--- src/rtl/nco_voice_bank_if.sv ---
// Control/output bundle of the NCO voice bank: control-word writes and
// hard-sync requests flow in, wavetable addresses flow out.
interface nco_voice_bank_if #(
  parameter int VOICES = 4,
  parameter int ACC_W  = 18,
  parameter int SMP_W  = 7,
  parameter int WAV_W  = 6,
  parameter int OCT_W  = 3,
  parameter int VW     = $clog2(VOICES)
);
  logic                           i_input_latch_write_enable;
  logic [VW-1:0]                  i_write_voice;
  logic [ACC_W+OCT_W+WAV_W-1:0]   i_input;
  logic [VOICES-1:0]              i_phase_reset;
  logic [WAV_W+SMP_W-1:0]         o_waveram_address;
  logic [VW-1:0]                  o_voice;
  logic                           o_valid;

  // Controller side: writes control words, reads addresses.
  modport master (
    output i_input_latch_write_enable, i_write_voice, i_input, i_phase_reset,
    input  o_waveram_address, o_voice, o_valid
  );

  // Voice bank side.
  modport slave (
    input  i_input_latch_write_enable, i_write_voice, i_input, i_phase_reset,
    output o_waveram_address, o_voice, o_valid
  );
endinterface

--- src/rtl/nco_voice_bank.sv ---
// Time-multiplexed bank of NCOs. One shared phase/sample/wave datapath
// services one voice per clock in round-robin order and emits the
// {wave, sample} wavetable address of that voice one edge later.
module nco_voice_bank #(
  parameter int VOICES = 4,
  parameter int ACC_W  = 18,
  parameter int SMP_W  = 7,
  parameter int WAV_W  = 6,
  parameter int OCT_W  = 3,
  parameter int VW     = $clog2(VOICES)
) (
  input  logic               i_clock,
  input  logic               i_reset,
  nco_voice_bank_if.slave    bus
);

  localparam int CW = ACC_W + OCT_W + WAV_W;

  // Per-voice state. Everything clears asynchronously, so these stay in
  // fabric registers rather than block RAM.
  logic [CW-1:0]    ctrl_reg   [VOICES];
  logic [ACC_W-1:0] phase_reg  [VOICES];
  logic [SMP_W-1:0] sample_reg [VOICES];
  logic [WAV_W-1:0] wave_reg   [VOICES];

  logic [VW-1:0]    slot_reg;

  // One-hot decodes of the write target and of the serviced slot.
  logic [VOICES-1:0] write_sel;
  logic [VOICES-1:0] slot_sel;

  genvar gi;
  generate
    for (gi = 0; gi < VOICES; gi++) begin : g_decode
      assign write_sel[gi] = bus.i_input_latch_write_enable &&
                             (bus.i_write_voice == VW'(gi));
      assign slot_sel[gi]  = (slot_reg == VW'(gi));
    end
  endgenerate

  // Fields of the serviced voice's control word (old word on a same-slot write).
  logic [CW-1:0]    cur_ctrl;
  logic [ACC_W-1:0] cur_inc;
  logic [OCT_W-1:0] cur_oct;
  logic [WAV_W-1:0] cur_req;
  logic             cur_sync;

  assign cur_ctrl = ctrl_reg[slot_reg];
  assign cur_inc  = cur_ctrl[ACC_W-1:0];
  assign cur_oct  = cur_ctrl[ACC_W +: OCT_W];
  assign cur_req  = cur_ctrl[ACC_W+OCT_W +: WAV_W];
  assign cur_sync = bus.i_phase_reset[slot_reg];

  logic [ACC_W:0]   phase_sum;
  logic             carry;
  logic [SMP_W-1:0] step;
  logic [SMP_W:0]   sample_sum;
  logic             wrap;
  logic [ACC_W-1:0] phase_next;
  logic [SMP_W-1:0] sample_next;
  logic [WAV_W-1:0] wave_next;

  // Shared read-modify-write datapath for the serviced voice.
  always_comb begin
    phase_sum   = {1'b0, phase_reg[slot_reg]} + {1'b0, cur_inc};
    carry       = phase_sum[ACC_W];
    // Octaves at or above the sample width freeze the sample address.
    step        = '0;
    if (int'(cur_oct) < SMP_W) begin
      step = SMP_W'(1) << cur_oct;
    end
    sample_sum  = {1'b0, sample_reg[slot_reg]} + {1'b0, (carry ? step : {SMP_W{1'b0}})};
    wrap        = sample_sum[SMP_W];

    phase_next  = phase_sum[ACC_W-1:0];
    sample_next = sample_sum[SMP_W-1:0];
    wave_next   = wave_reg[slot_reg];
    // A wave switch only lands on a true wrap so the waveform stays continuous.
    if (wrap) begin
      wave_next = cur_req;
    end
    // Hard sync overrides the free-running result for this slot.
    if (cur_sync) begin
      phase_next  = '0;
      sample_next = '0;
      wave_next   = cur_req;
    end
  end

  // Control-word latch and write-back of the serviced voice's state.
  always_ff @(posedge i_clock or posedge i_reset) begin
    if (i_reset) begin
      for (int v = 0; v < VOICES; v++) begin
        ctrl_reg[v]   <= '0;
        phase_reg[v]  <= '0;
        sample_reg[v] <= '0;
        wave_reg[v]   <= '0;
      end
    end else begin
      for (int v = 0; v < VOICES; v++) begin
        if (write_sel[v]) begin
          ctrl_reg[v] <= bus.i_input;
        end
        if (slot_sel[v]) begin
          phase_reg[v]  <= phase_next;
          sample_reg[v] <= sample_next;
          wave_reg[v]   <= wave_next;
        end
      end
    end
  end

  // Round-robin slot counter; VOICES is a power of two so it wraps naturally.
  always_ff @(posedge i_clock or posedge i_reset) begin
    if (i_reset) begin
      slot_reg <= '0;
    end else begin
      slot_reg <= slot_reg + VW'(1);
    end
  end

  // Registered address output, tagged with the voice it belongs to.
  always_ff @(posedge i_clock or posedge i_reset) begin
    if (i_reset) begin
      bus.o_waveram_address <= '0;
      bus.o_voice           <= '0;
      bus.o_valid           <= 1'b0;
    end else begin
      bus.o_waveram_address <= {wave_next, sample_next};
      bus.o_voice           <= slot_reg;
      bus.o_valid           <= 1'b1;
    end
  end

endmodule

--- src/flat_wrapper.sv ---
// flat-port wrapper written by rule: the top's interface ports become plain ports
module nco_voice_bank_flat 
#(
  parameter int VOICES = 4,
  parameter int ACC_W  = 18,
  parameter int SMP_W  = 7,
  parameter int WAV_W  = 6,
  parameter int OCT_W  = 3,
  parameter int VW     = $clog2(VOICES)
)
  (i_clock, i_reset, bus_i_input_latch_write_enable, bus_i_write_voice, bus_i_input, bus_i_phase_reset, bus_o_waveram_address, bus_o_voice, bus_o_valid);
  nco_voice_bank_if #(.VOICES(VOICES), .ACC_W(ACC_W), .SMP_W(SMP_W), .WAV_W(WAV_W), .OCT_W(OCT_W), .VW(VW)) bus_i ();
  input  logic i_clock;
  input  logic i_reset;
  input wire logic [$bits(bus_i.i_input_latch_write_enable)-1:0] bus_i_input_latch_write_enable;
  input wire logic [$bits(bus_i.i_write_voice)-1:0] bus_i_write_voice;
  input wire logic [$bits(bus_i.i_input)-1:0] bus_i_input;
  input wire logic [$bits(bus_i.i_phase_reset)-1:0] bus_i_phase_reset;
  output wire logic [$bits(bus_i.o_waveram_address)-1:0] bus_o_waveram_address;
  output wire logic [$bits(bus_i.o_voice)-1:0] bus_o_voice;
  output wire logic [$bits(bus_i.o_valid)-1:0] bus_o_valid;
  assign bus_i.i_input_latch_write_enable = bus_i_input_latch_write_enable;
  assign bus_i.i_write_voice = bus_i_write_voice;
  assign bus_i.i_input = bus_i_input;
  assign bus_i.i_phase_reset = bus_i_phase_reset;
  assign bus_o_waveram_address = bus_i.o_waveram_address;
  assign bus_o_voice = bus_i.o_voice;
  assign bus_o_valid = bus_i.o_valid;
  nco_voice_bank #(.VOICES(VOICES), .ACC_W(ACC_W), .SMP_W(SMP_W), .WAV_W(WAV_W), .OCT_W(OCT_W), .VW(VW)) u_core (.i_clock(i_clock), .i_reset(i_reset), .bus(bus_i));
endmodule
--- config.mk ---
export PLATFORM = ihp-sg13g2
export DESIGN_NAME = nco_voice_bank_flat
export DESIGN_NICKNAME = d
export VERILOG_FILES = /design/src/rtl/nco_voice_bank_if.sv /design/src/rtl/nco_voice_bank.sv /design/src/flat_wrapper.sv
export SDC_FILE = /design/constraint.sdc
export NUM_CORES = 1
export LEC_CHECK = 0
export ABC_AREA = 1
export ABC_CLOCK_PERIOD_IN_PS = 10400
export BUFFER_PORTS_ARGS = -buffer_cell sg13g2_buf_4
export CAP_MARGIN = 0
export CORE_UTILIZATION = 50
export CTS_BUF_LIST = sg13g2_buf_8 sg13g2_buf_16
export DETAILED_ROUTE_END_ITERATION = 8
export GPL_TIMING_DRIVEN = 0
export HOLD_SLACK_MARGIN = 0.02
export PLACE_DENSITY = 0.77
export RECOVER_POWER = 100
export SYNTH_ARGS = -nofsm -noshare
export SYNTH_HDL_FRONTEND = slang
export SYNTH_SLANG_ARGS = --single-unit
--- constraint.sdc ---
create_clock -name i_clock -period 10.4 [get_ports i_clock]
set_clock_uncertainty 0.15 [all_clocks]
set_input_delay 1.04 -clock i_clock [delete_from_list [all_inputs] [get_ports i_clock]]
set_output_delay 1.04 -clock i_clock [all_outputs]
set_load 0.05 [all_outputs]
==> metrics <==
cells after synthesis=1306; post-synthesis cell type count=30; Final Cell Area=24560 um2; die height=242.4 um; antenna violations before repair=0; Port-buffer cells=51; routed wire length=47310 um; clock share of power=30.6%; Iteration-0 DRC Markers=736; total congestion overflow=0; switch share=18.65%; sequential-to-total area share from yosys stat=56.96%; critical path's top delay family=simple AND/OR/NAND/NOR gates; Metal3 Wirelength=21260 um; Detailed Place HPWL=35270 um; crit path DAT=5.63 ns; setup TNS=0 ns; Max Cap Violations=0; hold_buf cts=0; Post-Syn Area per Cell=16.47 um2; Metal4 wire length=2399 um; Placed Instance Area=23130 um2; Placement Setup Slack=5.767 ns; core area=42230 um2; Mapped Nets=1342; synthesis-to-layout area growth=14.20%; CP Max Fanout=8; Leak=1254 nW; post-route antenna net violation count=0; Mapped Area=21500 um2; Worst setup SP type=flop; die area=58750 um2; vias post-DR=10383; Period Utilization, post-route=53.90%; final slew viol count=0; pin count of the biggest net entering global routing=9; Warnings, synthesis=1; PD cells=106.7 nW/um2; first-pass GRT wire length=72930 um; CTS Sinks=250; Clk Latency, worst-skew pair=0.29 ns; Reg clk slew, reported paths=0.02 ns; via/cell ratio=6.826; Worst path most repeated cell=nand2_1; Metal2 Wirelength=23630 um; measured slew at the worst slew-check pin=0.3027 ns; DRT Pass-1 Iters=5; CP Class=flop to flop; worst path bufs/invs=11; PostCTS Resize Cnt=0; slowest CP cell=dlygate4sd3_1; Psw=0.4886 mW; internal power=2.131 mW; vias in the first global route=10217; CTS root buf=buf_8; diode count=0; status=finished, final reports clean; die width=242.4 um; slew margin rel.=87.93%; Nets=1558; Setup crit end kind=flop; H-tree depth=3; Largest stage delay, worst path=0.40 ns; post-CTS setup buffer count=0; Comb power frac=10.0%; fmax=178.4 MHz; Num CTS Buffers=41; Tot GR Track Use=10.69%; CTS tree=built; unrepaired setup endpoints after global routing=false; Yosys reg bits=250; Worst VDD drop=1.717 mV; Reg power frac=59.4%; # setup viols final=0; Largest register FFs=108; post-route setup slack=4.795 ns; tapcell count=0; Min Hold Slack=0.06041 ns; CP required=10.42 ns; Initial Util=50.92%; final RePlAce weighted congestion=0.4634; row count=54; max-fanout violation count=0; Final min period=5.605 ns; share of layout cells above drive strength 1=8.810%; routed len/inst=31.11 um; I/O pins=52; worst hold path type=flop to flop; Most used DFF post-synth=dfrbpq_1; Hold Fails Final Rpt=0; drt drc=0; Max Root-Sink Buffers=3
==> cells in the mapped netlist (2+ instances only) <==
library cell	instances	area (um2)
dfrbpq_1	250	12250
nand2_1	218	1582
nor2_1	137	994.3
o21ai_1	125	1134
a21oi_1	111	1007
a22oi_1	88	954.7
inv_1	66	359.3
nand3_1	59	535.2
buf_1	56	406.4
nand2_2	52	566.1
and2_1	40	362.9
buf_4	19	275.8
nand2b_1	16	145.2
a221oi_1	9	130.6
nand4_1	9	97.98
buf_8	7	165.1
xnor2_1	6	87.09
and3_1	5	63.50
buf_2	5	45.36
nor2_2	5	54.43
nor2b_1	5	45.36
mux2_1	4	72.58
or2_1	4	36.29
xor2_1	3	43.55
nand3b_1	2	25.40
==> stage by stage <==
stage / cells / util (%) / total power [mW]
6_report: 1521 / 58.16 / 2.620
5_1_grt: 1521 / 58.16 / 2.694
4_1_cts: 1521 / 58.82 / 2.622
3_5_place_dp: 1479 / 54.77 / 1.825
3_3_place_gp: 1357 / 52.68 / 1.830
2_1_floorplan: 1306 / - / 1.764
==> power by group through the flow <==
stage	Combinational (mW)	Clock, mW	Sequential (mW)
2_1_floorplan	0.188	0	1.58
3_3_place_gp	0.243	0	1.59
3_5_place_dp	0.262	0	1.56
4_1_cts	0.263	0.804	1.55
5_1_grt	0.291	0.838	1.57
6_report	0.261	0.803	1.56
==> worst paths after layout <==
path / slack [ns] / start / endpoint / cells past startpoint
worst min-delay path: 0.06 / u_core.slot_reg[0] / u_core.bus.o_voice[0] / 0
worst min register to register: 0.06 / u_core.slot_reg[0] / u_core.bus.o_voice[0] / 0
worst max-delay path: 4.79 / u_core.slot_reg[0] / u_core.wave_reg[23] / 39
min in group asynchronous: 1.40 / i_reset / u_core.sample_reg[11] / 4
worst max register to register: 4.79 / u_core.slot_reg[0] / u_core.wave_reg[23] / 39
max in group asynchronous: 7.93 / i_reset / u_core.phase_reg[42] / 7
==> layer usage <==
layer	GRT usage, %	part of all wire, %	vias up
Metal2	26.57	50	4971
Metal1	-	-	5029
Metal4	0.2604	5.1	2
Metal5	0	0.034	-
Metal3	16.89	45	381
==> layout by cell type, fill, tap and decap left out, drive strengths merged <==
master	instances
buf	298
a221oi	9
dlygate4sd2	3
xnor2	6
nand3b	2
tiehi	1
nor2	142
and2	40
mux2	4
a21oi	112
nor2b	5
o21ai	125
nand3	59
dlygate4sd3	1
inv	68
nand2b	16
nor3	1
nand4	9
a22oi	88
or2	4
dfrbpq	250
nand2	270
and3	5
xor2	3
==> cell families after synthesis <==
kind of cell	count (synthesis)	share of synthesized area (%)
flops	250	56.96
buf+inv	155	5.941
simple gates	553	21.05
mux	4	0.3375
xor+xnor	9	0.6076
other cells	1	0.03375
compound gates	334	15.07
==> worst reg2reg max path, delay by kind of cell (launching register included) <==
kind            cells  stage delay (ns)
buf+inv            11             2.22
simple gates       27             2.81
flops               1             0.17
compound gates      1             0.13
==> final cells by class <==
type	instances	area, um2
plain buffers	87	834.6
clock buffers	42	1709
fillers	2241	17670
inverters	68	372.0
multi-input cells	900	7885
flip-flops and latches	250	12250
tie cells	1	7.258
repair buffers	173	1502
No activity file was read; power rests on OpenSTA's default activity.
